==> src/rtl/alu_pkg.sv <==
// Shared opcode, state and operand-mask definitions for the pipelined ALU and its reference model.
package alu_pkg;

   localparam int CMD_W = 4;

   typedef enum logic [CMD_W-1:0] {
      A_ADD = 4'd0, A_SUB = 4'd1, A_ADD_CIN = 4'd2, A_SUB_CIN = 4'd3,
      A_INC_A = 4'd4, A_DEC_A = 4'd5, A_INC_B = 4'd6, A_DEC_B = 4'd7,
      A_CMP = 4'd8, A_MUL_INC = 4'd9, A_MUL_SHL = 4'd10, A_SADD = 4'd11, A_SSUB = 4'd12
   } arith_cmd_e;

   typedef enum logic [CMD_W-1:0] {
      L_AND = 4'd0, L_NAND = 4'd1, L_OR = 4'd2, L_NOR = 4'd3, L_XOR = 4'd4, L_XNOR = 4'd5,
      L_NOT_A = 4'd6, L_NOT_B = 4'd7, L_SHR1_A = 4'd8, L_SHL1_A = 4'd9,
      L_SHR1_B = 4'd10, L_SHL1_B = 4'd11, L_ROL_A_B = 4'd12, L_ROR_A_B = 4'd13
   } logic_cmd_e;

   typedef enum logic [1:0] {S_IDLE, S_WAIT_OP, S_MUL, S_DONE} state_e;

   typedef enum logic [1:0] {IV_NONE = 2'b00, IV_A = 2'b01, IV_B = 2'b10, IV_AB = 2'b11} inp_valid_e;

   // Illegal opcodes need nothing, so any non-empty INP_VALID captures them and flags ERR.
   function automatic logic [1:0] needs_operands(input logic mode, input logic [CMD_W-1:0] cmd);
      logic [1:0] need;
      need = IV_AB;
      if (mode) begin
         case (cmd)
            A_INC_A, A_DEC_A:     need = IV_A;
            A_INC_B, A_DEC_B:     need = IV_B;
            4'd13, 4'd14, 4'd15:  need = IV_NONE;
            default:              need = IV_AB;
         endcase
      end else begin
         case (cmd)
            L_NOT_A, L_SHR1_A, L_SHL1_A: need = IV_A;
            L_NOT_B, L_SHR1_B, L_SHL1_B: need = IV_B;
            4'd14, 4'd15:                need = IV_NONE;
            default:                     need = IV_AB;
         endcase
      end
      return need;
   endfunction

   function automatic logic is_mul(input logic mode, input logic [CMD_W-1:0] cmd);
      return mode && (cmd == A_MUL_INC || cmd == A_MUL_SHL);
   endfunction

endpackage

==> src/rtl/alu_mul_pipe.sv <==
// Multiplier with MUL_LAT-1 register stages; the caller's output register supplies the last stage.
// Stages advance only while ce_i is high.
module alu_mul_pipe #(
   parameter int WIDTH   = 8,
   parameter int MUL_LAT = 3
) (
   input  logic               clk_i,
   input  logic               rst_ni,
   input  logic               ce_i,
   input  logic               vld_i,
   input  logic [WIDTH:0]     a_i,
   input  logic [WIDTH:0]     b_i,
   output logic               vld_o,
   output logic [2*WIDTH-1:0] prod_o
);

   logic [2*WIDTH-1:0] prod_c;
   assign prod_c = {{(WIDTH-1){1'b0}}, a_i} * {{(WIDTH-1){1'b0}}, b_i};

   if (MUL_LAT == 1) begin : g_comb
      assign vld_o  = vld_i;
      assign prod_o = prod_c;
   end else begin : g_pipe
      logic [2*WIDTH-1:0] prod_q [MUL_LAT-1];
      logic [MUL_LAT-2:0] vld_q;

      always_ff @(posedge clk_i or negedge rst_ni) begin
         if (!rst_ni) begin
            vld_q <= '0;
            for (int i = 0; i < MUL_LAT-1; i++) prod_q[i] <= '0;
         end else if (ce_i) begin
            vld_q[0]  <= vld_i;
            prod_q[0] <= prod_c;
            for (int i = 1; i < MUL_LAT-1; i++) begin
               vld_q[i]  <= vld_q[i-1];
               prod_q[i] <= prod_q[i-1];
            end
         end
      end

      assign vld_o  = vld_q[MUL_LAT-2];
      assign prod_o = prod_q[MUL_LAT-2];
   end

endmodule

==> src/rtl/alu_pipe_param.sv <==
// Parametrised registered ALU: split-arrival operand collection with timeout, pipelined multiply,
// one-cycle OUT_VALID pulse; BUSY high while waiting for an operand or multiplying.
module alu_pipe_param import alu_pkg::*; #(
   parameter int WIDTH   = 8,
   parameter int MUL_LAT = 3,
   parameter int TIMEOUT = 16
) (
   input  logic               clk_i,
   input  logic               rst_ni,
   input  logic               ce_i,
   input  logic               mode_i,
   input  logic [CMD_W-1:0]   cmd_i,
   input  logic [1:0]         inp_valid_i,
   input  logic               cin_i,
   input  logic [WIDTH-1:0]   opa_i,
   input  logic [WIDTH-1:0]   opb_i,
   output logic [2*WIDTH-1:0] res_o,
   output logic               cout_o,
   output logic               oflow_o,
   output logic               g_o,
   output logic               e_o,
   output logic               l_o,
   output logic               err_o,
   output logic               out_valid_o,
   output logic               busy_o
);

   localparam int SH_W  = $clog2(WIDTH);
   localparam int CNT_W = $clog2(TIMEOUT+1);
   localparam logic [WIDTH:0] ONE_X = {{WIDTH{1'b0}}, 1'b1};

   state_e             state_q, state_d, go_state;
   logic [CMD_W-1:0]   cmd_q, cmd_x;
   logic               mode_q, mode_x, cin_q, cin_x;
   logic [WIDTH-1:0]   a_q, b_q, a_x, b_x;
   logic [1:0]         got_q, got_d, in_x, need;
   logic [CNT_W-1:0]   cnt_q, cnt_d;
   logic               cap, mul_start, tmo, mul_x, mul_vld;
   logic [WIDTH:0]     ma, mb, sum;
   logic [WIDTH-1:0]   lg;
   logic [SH_W-1:0]    amt;
   logic [2*WIDTH-1:0] alu_res, prod, res_q;
   logic               alu_cout, alu_of, alu_g, alu_e, alu_l, alu_err;
   logic               cout_q, oflow_q, g_q, e_q, l_q, err_q;

   // In WAIT_OP only the still-missing operand may be taken from the inputs.
   always_comb begin
      cmd_x  = cmd_q;
      mode_x = mode_q;
      cin_x  = cin_q;
      in_x   = IV_NONE;
      if (state_q == S_IDLE || state_q == S_DONE) begin
         cmd_x  = cmd_i;
         mode_x = mode_i;
         cin_x  = cin_i;
         in_x   = inp_valid_i;
      end else if (state_q == S_WAIT_OP) begin
         in_x = inp_valid_i & ~got_q;
      end
      a_x      = in_x[0] ? opa_i : a_q;
      b_x      = in_x[1] ? opb_i : b_q;
      need     = needs_operands(mode_x, cmd_x);
      mul_x    = is_mul(mode_x, cmd_x);
      go_state = mul_x ? ((MUL_LAT == 1) ? S_DONE : S_MUL) : S_DONE;
   end

   always_comb begin
      state_d   = state_q;
      got_d     = got_q;
      cnt_d     = cnt_q;
      cap       = 1'b0;
      mul_start = 1'b0;
      tmo       = 1'b0;
      case (state_q)
         S_IDLE, S_DONE: begin
            if (state_q == S_DONE) state_d = S_IDLE;
            if (in_x != IV_NONE) begin
               if ((in_x & need) == need) begin
                  cap       = 1'b1;
                  got_d     = IV_AB;
                  mul_start = mul_x;
                  state_d   = go_state;
               end else if (need == IV_AB) begin
                  cap     = 1'b1;
                  got_d   = in_x;
                  cnt_d   = '0;
                  state_d = S_WAIT_OP;
               end
            end
         end
         S_WAIT_OP: begin
            if (in_x != IV_NONE) begin
               cap       = 1'b1;
               got_d     = IV_AB;
               mul_start = mul_x;
               state_d   = go_state;
            end else if (cnt_q == CNT_W'(TIMEOUT-1)) begin
               tmo     = 1'b1;
               state_d = S_DONE;
            end else begin
               cnt_d = cnt_q + 1'b1;
            end
         end
         S_MUL:   if (mul_vld) state_d = S_DONE;
         default: state_d = S_IDLE;
      endcase
   end

   always_comb begin
      sum      = '0;
      lg       = '0;
      alu_cout = 1'b0;
      alu_of   = 1'b0;
      alu_g    = 1'b0;
      alu_e    = 1'b0;
      alu_l    = 1'b0;
      alu_err  = 1'b0;
      amt      = b_x[SH_W-1:0];
      if (mode_x) begin
         case (cmd_x)
            A_ADD:     sum = {1'b0, a_x} + {1'b0, b_x};
            A_SUB:     sum = {1'b0, a_x} - {1'b0, b_x};
            A_ADD_CIN: sum = {1'b0, a_x} + {1'b0, b_x} + (WIDTH+1)'(cin_x);
            A_SUB_CIN: sum = {1'b0, a_x} - {1'b0, b_x} - (WIDTH+1)'(cin_x);
            A_INC_A:   sum = {1'b0, a_x} + ONE_X;
            A_DEC_A:   sum = {1'b0, a_x} - ONE_X;
            A_INC_B:   sum = {1'b0, b_x} + ONE_X;
            A_DEC_B:   sum = {1'b0, b_x} - ONE_X;
            A_CMP: begin
               alu_g = a_x > b_x;
               alu_e = a_x == b_x;
               alu_l = a_x < b_x;
            end
            A_SADD: begin
               sum    = {a_x[WIDTH-1], a_x} + {b_x[WIDTH-1], b_x};
               alu_of = sum[WIDTH] ^ sum[WIDTH-1];
            end
            A_SSUB: begin
               sum    = {a_x[WIDTH-1], a_x} - {b_x[WIDTH-1], b_x};
               alu_of = sum[WIDTH] ^ sum[WIDTH-1];
            end
            A_MUL_INC, A_MUL_SHL: ;
            default:   alu_err = 1'b1;
         endcase
         if (cmd_x < A_CMP) alu_cout = sum[WIDTH];
      end else begin
         case (cmd_x)
            L_AND:    lg = a_x & b_x;
            L_NAND:   lg = ~(a_x & b_x);
            L_OR:     lg = a_x | b_x;
            L_NOR:    lg = ~(a_x | b_x);
            L_XOR:    lg = a_x ^ b_x;
            L_XNOR:   lg = ~(a_x ^ b_x);
            L_NOT_A:  lg = ~a_x;
            L_NOT_B:  lg = ~b_x;
            L_SHR1_A: lg = a_x >> 1;
            L_SHL1_A: lg = a_x << 1;
            L_SHR1_B: lg = b_x >> 1;
            L_SHL1_B: lg = b_x << 1;
            L_ROL_A_B, L_ROR_A_B: begin
               if (|b_x[WIDTH-1:SH_W]) alu_err = 1'b1;
               else if (cmd_x == L_ROL_A_B)
                  for (int i = 0; i < WIDTH; i++) lg[i] = a_x[SH_W'(i) - amt];
               else
                  for (int i = 0; i < WIDTH; i++) lg[i] = a_x[SH_W'(i) + amt];
            end
            default:  alu_err = 1'b1;
         endcase
      end
      alu_res = mode_x ? {{(WIDTH-1){1'b0}}, sum} : {{WIDTH{1'b0}}, lg};
   end

   assign ma = (cmd_x == A_MUL_INC) ? ({1'b0, a_x} + ONE_X) : {1'b0, a_x << 1};
   assign mb = (cmd_x == A_MUL_INC) ? ({1'b0, b_x} + ONE_X) : {1'b0, b_x};

   alu_mul_pipe #(.WIDTH(WIDTH), .MUL_LAT(MUL_LAT)) u_mul (
      .clk_i  (clk_i),
      .rst_ni (rst_ni),
      .ce_i   (ce_i),
      .vld_i  (mul_start),
      .a_i    (ma),
      .b_i    (mb),
      .vld_o  (mul_vld),
      .prod_o (prod)
   );

   always_ff @(posedge clk_i or negedge rst_ni) begin
      if (!rst_ni) begin
         state_q <= S_IDLE;
         got_q   <= IV_NONE;
         cnt_q   <= '0;
         cmd_q   <= '0;
         mode_q  <= 1'b0;
         cin_q   <= 1'b0;
         a_q     <= '0;
         b_q     <= '0;
      end else if (ce_i) begin
         state_q <= state_d;
         got_q   <= got_d;
         cnt_q   <= cnt_d;
         if (cap) begin
            cmd_q  <= cmd_x;
            mode_q <= mode_x;
            cin_q  <= cin_x;
            a_q    <= a_x;
            b_q    <= b_x;
         end
      end
   end

   // Result registers load only on entry to DONE, so they hold between pulses.
   always_ff @(posedge clk_i or negedge rst_ni) begin
      if (!rst_ni) begin
         {res_q, cout_q, oflow_q, g_q, e_q, l_q, err_q} <= '0;
      end else if (ce_i && state_d == S_DONE) begin
         if (tmo)
            {res_q, cout_q, oflow_q, g_q, e_q, l_q, err_q} <= {{(2*WIDTH+5){1'b0}}, 1'b1};
         else if (mul_vld)
            {res_q, cout_q, oflow_q, g_q, e_q, l_q, err_q} <= {prod, 6'b0};
         else if (alu_err)
            {res_q, cout_q, oflow_q, g_q, e_q, l_q, err_q} <= {{(2*WIDTH+5){1'b0}}, 1'b1};
         else
            {res_q, cout_q, oflow_q, g_q, e_q, l_q, err_q} <=
               {alu_res, alu_cout, alu_of, alu_g, alu_e, alu_l, 1'b0};
      end
   end

   assign res_o       = res_q;
   assign cout_o      = cout_q;
   assign oflow_o     = oflow_q;
   assign g_o         = g_q;
   assign e_o         = e_q;
   assign l_o         = l_q;
   assign err_o       = err_q;
   assign out_valid_o = ce_i && (state_q == S_DONE);
   assign busy_o      = (state_q == S_WAIT_OP) || (state_q == S_MUL);

endmodule

==> config.mk <==
export PLATFORM = ihp-sg13g2
export DESIGN_NAME = alu_pipe_param
export DESIGN_NICKNAME = d
export VERILOG_FILES = /design/src/rtl/alu_pkg.sv /design/src/rtl/alu_mul_pipe.sv /design/src/rtl/alu_pipe_param.sv
export SDC_FILE = /design/constraint.sdc
export NUM_CORES = 1
export LEC_CHECK = 0
export BUFFER_PORTS_ARGS = -buffer_cell sg13g2_buf_2
export CAP_MARGIN = 40
export CORE_MARGIN = 35
export CORE_UTILIZATION = 40
export DETAILED_ROUTE_END_ITERATION = 10
export PLACE_DENSITY = 0.68
export SYNTH_ARGS = -nofsm -noshare
export SYNTH_HDL_FRONTEND = slang
export SYNTH_SLANG_ARGS = --single-unit
==> constraint.sdc <==
create_clock -name clk_i -period 3.5 [get_ports clk_i]
set_input_delay 0.175 -clock clk_i [delete_from_list [all_inputs] [get_ports clk_i]]
set_output_delay 0.175 -clock clk_i [all_outputs]
set_load 0.005 [all_outputs]
==> out/metrics.yaml, run 1 <==
floorplan:
  die_area_mm2: 0.0933
  die_w_um: 306
  io_pins: 51
  initial_core_util_pct: 40.9
  die_height_um: 306
  row_count: 61
  nWellTaps: 0
  coreArea_mm2: 0.0542
sta:
  setup_viol: 8
  worst_pin_slew_ns: 0.549
  drv_fanout: 1
  max_freq_mhz: 268
  rsz0062_at_grt: "yes"
  hold_violations: 0
  finClkSkew_ns: 0.0107
  period_share_pct: 107
  setup_ws_ns: -0.237
  post-route-min-period_ns: 3.74
  slew-limit-headroom_pct: 78.1
  slew_viol_final: 0
critical_path:
  max_stage_delay_ns: 0.24
  endpoint_kind: "flop"
  worstSetupPathType: "flop to flop"
  critPathLaunchType: "flop"
  worst-path-buf-inv: 6
  crit_fanout: 7
  worstPathArrival_ns: 3.92
  cp_slowest_cell: "nand4_1"
  cp_top_family: "simple AND/OR/NAND/NOR gates"
  cp.required_ns: 3.69
global_routing:
  grt_antenna_before_repair: 0
  grt_pass1_vias: 14500
  overflow: 0
  grt_use_total_pct: 8.88
  grt_max_degree: 17
  grt_pass1_wl_um: 99400
routing:
  firstDrtPassIters: 5
  viasPerCell: 6.61
  drt_iter0_drc: 1434
  drc: 0
  drt-total-wl_um: 65900
  wirelength_metal2_um: 30600
  vias: 15700
  wl_metal3_um: 28100
  routedWlPerCell_um: 27.8
  final_antenna_net_count: 0
  wl_metal4_um: 6570
clock_network:
  clk_path_buf_depth: 2
  numCtsBuffers: 17
  clkLatencyLatePin_ns: 0.31
  htreeDepth: 4
  tritoncts: "done"
  clk_pin_slew_ns: 0.03
  cts-root-buf: "buf_8"
  cts.sinks: 87
  ctsHoldBuffers: 0
synthesis:
  synth_ff_type: "dfrbpq_1"
  synth_cells: 1830
  synth_area_mm2: 0.0222
  ys_seq_area_share_pct: 19.2
  ys.warnings.count: 1
  syn_nets: 1857
  synth_cell_types: 38
  syn_area_per_cell_um2: 12.1
  ys_ff_latch: 87
min_path:
  hp-class: "input port to flop"
place:
  pre_cts_slack_ns: -0.368
  port_buffers: 50
  placed_area_mm2: 0.0250
  place_hpwl_um: 53100
  place_congestion: 0.594
final_layout:
  syn2layout_area_growth_pct: 22.7
  drive_gt1_share_pct: 12.4
  n_fill_cell: 3275
  design_area_mm2: 0.0272
  nNetsFinal: 2390
  antenna_cells: 0
status:
  status: "complete, but fails checks"
  failed_checks: "fanout limit, setup timing"
run:
  drv_cap: 0
## kinds of logic after synthesis
group           count (synthesis)  synth area share (%)
buf+inv                       279                  11.8
simple gates                  741                  29.2
compound gates                495                  22.8
xor+xnor                      144                  9.42
flops                          87                  19.2
mux                            84                  7.59
## area by class of cell
type	instances	area (µm²)	area share, %
repair buffers	752	6270	23.0
clock inverters	9	49.0	0.180
multi-input cells	1464	15700	57.5
flip-flops and latches	87	4270	15.7
clock buffers	17	749	2.75
inverters	41	229	0.840
## cells in the mapped netlist, types with 3 or more instances
cell	instances	area [µm²]
a21o_1	48	610
a21oi_1	139	1260
a21oi_2	3	43.5
a221oi_1	57	827
a22oi_1	43	466
and2_1	54	490
and3_1	18	229
buf_1	150	1090
buf_2	40	363
buf_4	27	392
buf_8	19	448
dfrbpq_1	87	4260
inv_1	38	207
inv_2	3	21.8
mux2_1	76	1380
mux4_1	8	305
nand2_1	204	1480
nand2_2	4	43.5
nand2b_1	32	290
nand3_1	89	807
nand3b_1	28	356
nand4_1	29	316
nor2_1	140	1020
nor2b_1	39	354
nor3_1	57	517
nor4_1	15	163
nor4_2	4	87.1
o21ai_1	205	1860
or2_1	13	118
or3_1	4	50.8
or4_1	3	43.5
xnor2_1	107	1550
xor2_1	37	537
## registers in the layout (all words and copies together), names as in the netlist
name	count
cmd_q	4
err_o	1
u_mul.prod_o	16
mode_q	1
b_q	8
u_mul.g_pipe.prod_q	16
g_o	1
cnt_q	5
l_o	1
got_q	2
state_q	2
e_o	1
u_mul.g_pipe.vld_q	2
oflow_o	1
cout_o	1
res_o	16
cin_q	1
a_q	8
## stage by stage
stage / setup TNS (ns) / instances / util [%] / hold WS [ns]
after global routing: -3.58 / 2370 / 50.2 / 0.0611
after detailed placement: -1.92 / 2230 / 46.1 / 0.283
final: -1.00 / 2370 / 50.2 / 0.0768
after CTS: -0.138 / 2354 / 49.5 / 0.0594
after global placement: -1.27 / 2230 / 46.1 / 0.280
after floorplan: 0 / 1830 / - / 0.266
## repair_timing
action | in CTS | in global routing
endpoints found under the setup margin | 7 | 48
setup buffers | 98 | 32
gates resized for setup | 61 | 54
pin swaps | 83 | 73
## worst reg2reg max path, stage by stage, from the launching register on
cell and delay, ns:
dfrbpq_2 0.21, nand2b_1 0.11, buf_8 0.10, buf_1 0.07, mux2_1 0.17, o21ai_1 0.12, buf_2 0.12, nand4_1 0.17
buf_4 0.15, buf_1 0.08, a21oi_1 0.17, nand4_1 0.24, xor2_1 0.16, xnor2_1 0.15, buf_1 0.12, nand2b_1 0.06
a21oi_1 0.13, xor2_1 0.15, xnor2_1 0.15, a21oi_2 0.10, nand2b_1 0.09, a21oi_1 0.09, nor2b_1 0.14, nor3_2 0.08
o21ai_1 0.16, and3_1 0.18, nor3_2 0.05, a21o_1 0.11
## per-layer routing
metal   GRT usage, %  vias up  share of wire (%)
Metal1             -     7489                  -
Metal2          21.5     7115                 46
Metal3          13.8      981                 43
Metal4         0.975       77                 10
Metal5        0.0401        -                1.0
## final timing paths
path / from / endpoint / slack [ns] / depth (start not counted)
worst max-delay path: state_q[1] / u_mul.g_pipe.prod_q[29] / -0.24 / 27
max in group asynchronous: rst_ni / res_o[11] / 2.63 / 4
worst max register to register: state_q[1] / u_mul.g_pipe.prod_q[29] / -0.24 / 27
worst min register to register: u_mul.prod_o[14] / res_o[14] / 0.29 / 2
worst min-delay path: ce_i / u_mul.g_pipe.prod_q[16] / 0.08 / 3
min in group asynchronous: rst_ni / cnt_q[1] / 0.09 / 1
## layout by cell type (no fill, tap or decap), drive strengths merged, types with 37 or more instances in the layout
| cell type | instances |
|---|---|
| a21oi | 142 |
| mux2 | 76 |
| nor2b | 41 |
| xnor2 | 107 |
| xor2 | 37 |
| dfrbpq | 87 |
| buf | 769 |
| nor3 | 59 |
| o21ai | 205 |
| a22oi | 43 |
| a21o | 48 |
| nand3 | 89 |
| nand2 | 208 |
| inv | 50 |
| a221oi | 57 |
| and2 | 54 |
| nor2 | 142 |
Power of run 1 is not shown: default switching activity piles up to over one toggle a cycle in this logic, so the estimate is an artifact.
==> run 2, diff against run 1 <==
==> constraint.sdc (replaced) <==
create_clock -name clk_i -period 3.5 [get_ports clk_i]
set_input_delay 0.7 -clock clk_i [delete_from_list [all_inputs] [get_ports clk_i]]
set_output_delay 0.7 -clock clk_i [all_outputs]
set_load 0.005 [all_outputs]
==> run 2 against run 1 <==
The flow still finishes with violations (fanout limit, setup timing). Clock skew is 0.0014 ns higher. Via count is 0.75% higher. Final cell count is 2.7% higher. Global-route usage hardly changed. Critical path depth is 1 higher. Wire length is 0.37% lower. Hold slack better by 0.21 ns. Non-clock buffer count is 63 higher. Count of clock-buffer cells in the layout stayed put. Core utilization is 0.99 points higher. First-iteration DRC count is 11% lower.
==> out/metrics.yaml, run 2 (synthesized netlist as in run 1, its figures left out) <==
clock_network:
  clk_path_buf_depth: 2  # unchanged
  numCtsBuffers: 17  # unchanged
  htreeDepth: 4  # unchanged
  clkLatencyLatePin_ns: 0.30  # about the same
  clk_pin_slew_ns: 0.03  # about the same
  cts-root-buf: "buf_8"
  tritoncts: "done"
  cts.sinks: 87  # unchanged
sta:
  hold_violations: 0  # unchanged
  max_freq_mhz: 254  # -5.1%
  setup_viol: 8  # unchanged
  period_share_pct: 113  # +5.7 points
  worst_pin_slew_ns: 0.523  # -0.0267 ns
  post-route-min-period_ns: 3.94  # +0.201 ns
  slew_viol_final: 0  # unchanged
  finClkSkew_ns: 0.0121  # +0.00140 ns
  drv_fanout: 1  # unchanged
  rsz0062_at_grt: "yes"
  slew-limit-headroom_pct: 79.2  # +1.1 points
  setup_ws_ns: -0.438  # -0.201 ns
global_routing:
  grt_antenna_before_repair: 0  # unchanged
  grt_pass1_wl_um: 100000  # +0.58%
  overflow: 0  # unchanged
  grt_pass1_vias: 14900  # +2.6%
  grt_max_degree: 17  # unchanged
  grt_use_total_pct: 8.88  # about the same
final_layout:
  mostFrequentLayoutCells: "644 x buf_1, 205 x o21ai_1, 194 x nand2_1"
  multi_input_area_mm2: 0.0156  # -0.32%
  postLayoutCoreUtil_pct: 51.2  # +0.99 points
  final_common_cell: "buf_1"
  n_fill_cell: 3299  # +0.73%
  nNetsFinal: 2453  # +2.6%
  drive_gt1_share_pct: 10.9  # -1.6 points
  register_area_mm2: 0.00426  # about the same
  antenna_cells: 0  # unchanged
  syn2layout_area_growth_pct: 25.1
floorplan:
  io_pins: 51  # unchanged
  nWellTaps: 0  # unchanged
  die_height_um: 306  # unchanged
  initial_core_util_pct: 40.9  # unchanged
  coreArea_mm2: 0.0542  # unchanged
  die_area_mm2: 0.0933  # unchanged
  die_w_um: 306  # unchanged
  row_count: 61  # unchanged
place:
  place_hpwl_um: 53300  # +0.46%
  place_congestion: 0.579  # -2.4%
  port_buffers: 50  # unchanged
critical_path:
  worstSetupPathType: "input port to flop"
  crit_fanout: 7  # unchanged
  cp.required_ns: 3.69  # about the same
  worstPathArrival_ns: 4.13  # +0.21 ns
  critPathLaunchType: "input port"
  endpoint_kind: "flop"
run:
  drv_cap: 0  # unchanged
routing:
  routedWlPerCell_um: 27.0  # -2.9%
  drc: 0  # unchanged
  drt_iter0_drc: 1282  # -11%
  wl_metal4_um: 7130  # +8.5%
  vias: 15800  # +0.75%
  wl_metal3_um: 28000  # -0.18%
  final_antenna_net_count: 0  # unchanged
  wirelength_metal2_um: 30100  # -1.6%
  firstDrtPassIters: 5  # unchanged
  drt-total-wl_um: 65700  # -0.37%
  viasPerCell: 6.49  # -1.9%
min_path:
  hp-class: "flop to flop"
status:
  status: "complete, but fails checks"
  failed_checks: "fanout limit, setup timing"
==> run 2: cell types whose count changed in the layout (fill, tap and decap cells not counted), sizes merged <==
cell  previous run  this run
buf            769       832
==> run 2: final cells by class <==
cell class,instances,share of cell area [%]
Clock buffer,17,2.70
Clock inverter,9,0.177
Multi-Input combinational cell,1464,56.2
Inverter,41,0.824
Timing Repair Buffer,815,24.7
Sequential cell,87,15.4
==> run 2: per-layer routing <==
layer,part of all wire [%],GRT usage (%),vias up
Metal1,-,-,7622
Metal4,11,1.11,48
Metal5,0.62,0.0766,-
Metal3,43,13.8,1041
Metal2,46,21.4,7069
==> run 2: worst paths after layout <==
check                      depth (start not counted)  slack [ns]  startpoint                 endpoint
hold reg to reg                                    2        0.29         g_o                      g_o
setup / recovery                                  28       -0.44    cmd_i[3]  u_mul.g_pipe.prod_q[29]
max in group asynchronous                          4        2.08      rst_ni                 res_o[8]
setup reg to reg                                  27       -0.40  state_q[1]  u_mul.g_pipe.prod_q[29]
hold / removal                                     2        0.29         g_o                      g_o
min in group asynchronous                          1        0.68      rst_ni                 cmd_q[3]
==> run 2: worst max-delay path: stages <==
cell and delay (ns):
buf_16 0.05, nor2b_2 0.10, mux2_1 0.13, nand2_2 0.16, buf_8 0.13, buf_8 0.07, a221oi_1 0.15, nor4_2 0.10
a221oi_1 0.29, buf_2 0.16, nand2_2 0.07, a221oi_1 0.20, a22oi_1 0.17, buf_2 0.15, buf_1 0.08, nand3_1 0.04
a21o_1 0.11, nand3_1 0.12, xnor2_1 0.16, o21ai_1 0.17, a21oi_2 0.11, o21ai_1 0.12, nor3_2 0.07, o21ai_1 0.16
buf_1 0.11, and3_1 0.12, nor3_2 0.04, a21o_1 0.11
==> run 2: what timing repair did <==
action | CTS | global route
setup buffers | 68 | 46
endpoints found under the setup margin | 8 | 13
gates resized for setup | 37 | 49
hold buffers | 0 | 0
pin swaps | 54 | 75
==> run 2: metrics by stage <==
stage,setup WS (ns),cells,area [µm²],hold slack [ns],TNS (ns)
final,-0.438,2433,27800,0.288,-2.24
after detailed placement,-0.683,2301,25700,0.282,-5.17
after floorplan,-0.228,1830,22200,0.266,-0.718
after global routing,-0.622,2433,27800,0.303,-4.25
after CTS,-0.268,2395,27200,0.280,-1.39
after global placement,-0.530,2301,25700,0.279,-3.76
Power of run 2 is left out for the same reason.
==> run 3, diff against run 2 <==
--- a/config.mk
+++ b/config.mk
@@ -10,7 +10,6 @@
 export CORE_MARGIN = 35
 export CORE_UTILIZATION = 40
 export DETAILED_ROUTE_END_ITERATION = 10
-export PLACE_DENSITY = 0.68
 export SYNTH_ARGS = -nofsm -noshare
 export SYNTH_HDL_FRONTEND = slang
 export SYNTH_SLANG_ARGS = --single-unit
==> run 3 against run 2 <==
The flow still finishes with violations (fanout limit, setup timing). Largest cell class unchanged. First-iteration DRC count shrank 6.1%. Count of clock-buffer cells in the layout is the same. Flip-flop and latch count is the same. Critical path depth is the same. Sequential share of layout area grew 0.059 points. Worst setup slack gained 0.12 ns. Non-clock buffer count shrank 13. Cell area shrank 0.34%. Clock skew grew 0.0072 ns. Die area is the same. Register-to-register slack gained 0.12 ns. Via count shrank 0.80%.
==> out/metrics.yaml, run 3 (synthesized netlist as in run 1, its figures left out) <==
status:
  status: "complete, but fails checks"
  failed_checks: "fanout limit, setup timing"
sta:
  slew-limit-headroom_pct: 80.6  # +1.4 points
  drv_fanout: 1  # unchanged
  setup_viol: 9  # +1
  period_share_pct: 109  # -3.5 points
  setup_ws_ns: -0.317  # +0.121 ns
  rsz0062_at_grt: "yes"
  max_freq_mhz: 262  # +3.2%
  tns_ns: -1.62  # +0.616 ns
  hold_violations: 0  # unchanged
  finClkSkew_ns: 0.0193  # +0.00719 ns
  post-route-min-period_ns: 3.82  # -0.121 ns
  slew_viol_final: 0  # unchanged
  worst_pin_slew_ns: 0.487  # -0.0356 ns
final_layout:
  mostFrequentLayoutCells: "607 x buf_1, 205 x o21ai_1, 194 x nand2_1"
  syn2layout_area_growth_pct: 24.7
  n_fill_cell: 3312  # +0.39%
  final_common_cell: "buf_1"
  nNetsFinal: 2440  # -0.53%
  design_area_mm2: 0.0277  # -0.34%
  drive_gt1_share_pct: 11.9  # +1.1 points
  antenna_cells: 0  # unchanged
critical_path:
  critPathLaunchType: "input port"
  timing.rr.end: "u_mul.g_pipe.prod_q[29]"
  endpoint_kind: "flop"
  worstPathArrival_ns: 4.01  # -0.12 ns
  crit_fanout: 8  # +1
  endpoint: "u_mul.g_pipe.prod_q[29]"
  crit_start: "inp_valid_i[1]"
  r2r_cells: 29  # +7.4%
  r2r-start: "state_q[1]"
  cp.required_ns: 3.69  # about the same
  worstSetupPathType: "input port to flop"
  rrSetupSlack_ns: -0.28  # +0.12 ns
floorplan:
  die_w_um: 306  # unchanged
  io_pins: 51  # unchanged
  nWellTaps: 0  # unchanged
  row_count: 61  # unchanged
  die_area_mm2: 0.0933  # unchanged
  die_height_um: 306  # unchanged
  coreArea_mm2: 0.0542  # unchanged
  initial_core_util_pct: 40.9  # unchanged
place:
  place_congestion: 0.577  # -0.36%
  place_hpwl_um: 52700  # -1.2%
  port_buffers: 50  # unchanged
  placed_area_mm2: 0.0254  # -1.0%
clock_network:
  clk_path_buf_depth: 2  # unchanged
  ctsHoldBuffers: 0  # unchanged
  htreeDepth: 4  # unchanged
  cts.sinks: 87  # unchanged
  numCtsBuffers: 17  # unchanged
  clk_pin_slew_ns: 0.03  # about the same
  tritoncts: "done"
  cts-root-buf: "buf_8"
  clkLatencyLatePin_ns: 0.31  # about the same
min_path:
  min_from: "u_mul.prod_o[10]"
  hp-class: "flop to flop"
global_routing:
  grt_pass1_vias: 14500  # -2.2%
  grt_pass1_wl_um: 99000  # -1.1%
  grt_use_total_pct: 8.84  # -0.041 points
  grt_antenna_before_repair: 0  # unchanged
  overflow: 0  # unchanged
  grt_max_degree: 17  # unchanged
run:
  drv_cap: 0  # unchanged
routing:
  routedWlPerCell_um: 26.9  # -0.39%
  final_antenna_net_count: 0  # unchanged
  firstDrtPassIters: 5  # unchanged
  drc: 0  # unchanged
  drt-total-wl_um: 65100  # -0.92%
  drt_iter0_drc: 1204  # -6.1%
  viasPerCell: 6.47  # -0.27%
  vias: 15700  # -0.80%
[run 3: metrics by stage]
stage               hold WS (ns)  cells  util [%]  setup slack [ns]
floorplan                  0.266   1830         -            -0.228
global placement           0.279   2286      46.8            -0.718
detailed placement         0.282   2286      46.8            -0.862
CTS                        0.291   2414      50.4            -0.275
global route               0.299   2420      51.0            -0.515
finish                     0.285   2420      51.0            -0.317
[run 3: metal layers]
layer	vias up	GRT usage, %	routed length (µm)
Metal5	-	0.0693	290
Metal4	31	1.12	6450
Metal3	905	13.6	27900
Metal2	7133	21.4	30400
Metal1	7585	-	-
[run 3: timing repair]
item	4_1_cts	5_1_grt
pin swaps	81	50
setup buffers	112	30
gates cloned	0	0
setup endpoints to repair	12	15
gates resized for setup	57	61
[run 3: final cells by class]
| class | count | area (µm²) | area share [%] |
|---|---|---|---|
| clock buffers | 17 | 749 | 2.71 |
| clock inverters | 9 | 49.0 | 0.177 |
| inverters | 41 | 229 | 0.827 |
| multi-input cells | 1464 | 15600 | 56.4 |
| flip-flops and latches | 87 | 4270 | 15.4 |
| repair buffers | 802 | 6780 | 24.5 |
[run 3: worst min-delay path by stage]
stage | endpoint | slack [ns] | cells after the start
after floorplan | res_o[10] | 0.27 | 2
after global placement | cnt_q[4] | 0.28 | 1
after detailed placement | res_o[10] | 0.28 | 2
after CTS | res_o[10] | 0.29 | 2
after global routing | u_mul.prod_o[3] | 0.30 | 1
final | res_o[10] | 0.29 | 2
[run 3: worst max-delay path: stages]
cell and delay, ns:
buf_16 0.05, buf_1 0.08, nand2_1 0.05, o21ai_1 0.09, a221oi_1 0.08, buf_8 0.11
nor4_2 0.26, buf_1 0.14, buf_1 0.08, a21o_1 0.12, buf_2 0.08, nand3_1 0.09
xor2_1 0.16, a221oi_1 0.18, a22oi_1 0.18, buf_2 0.14, o21ai_1 0.11, a21o_1 0.12
nand3_1 0.09, xnor2_1 0.14, o21ai_1 0.17, a21oi_2 0.11, o21ai_1 0.13, nor3_2 0.07
o21ai_1 0.15, and3_1 0.16, nor3_2 0.03, a21o_1 0.11
Power of run 3 is left out for the same reason.
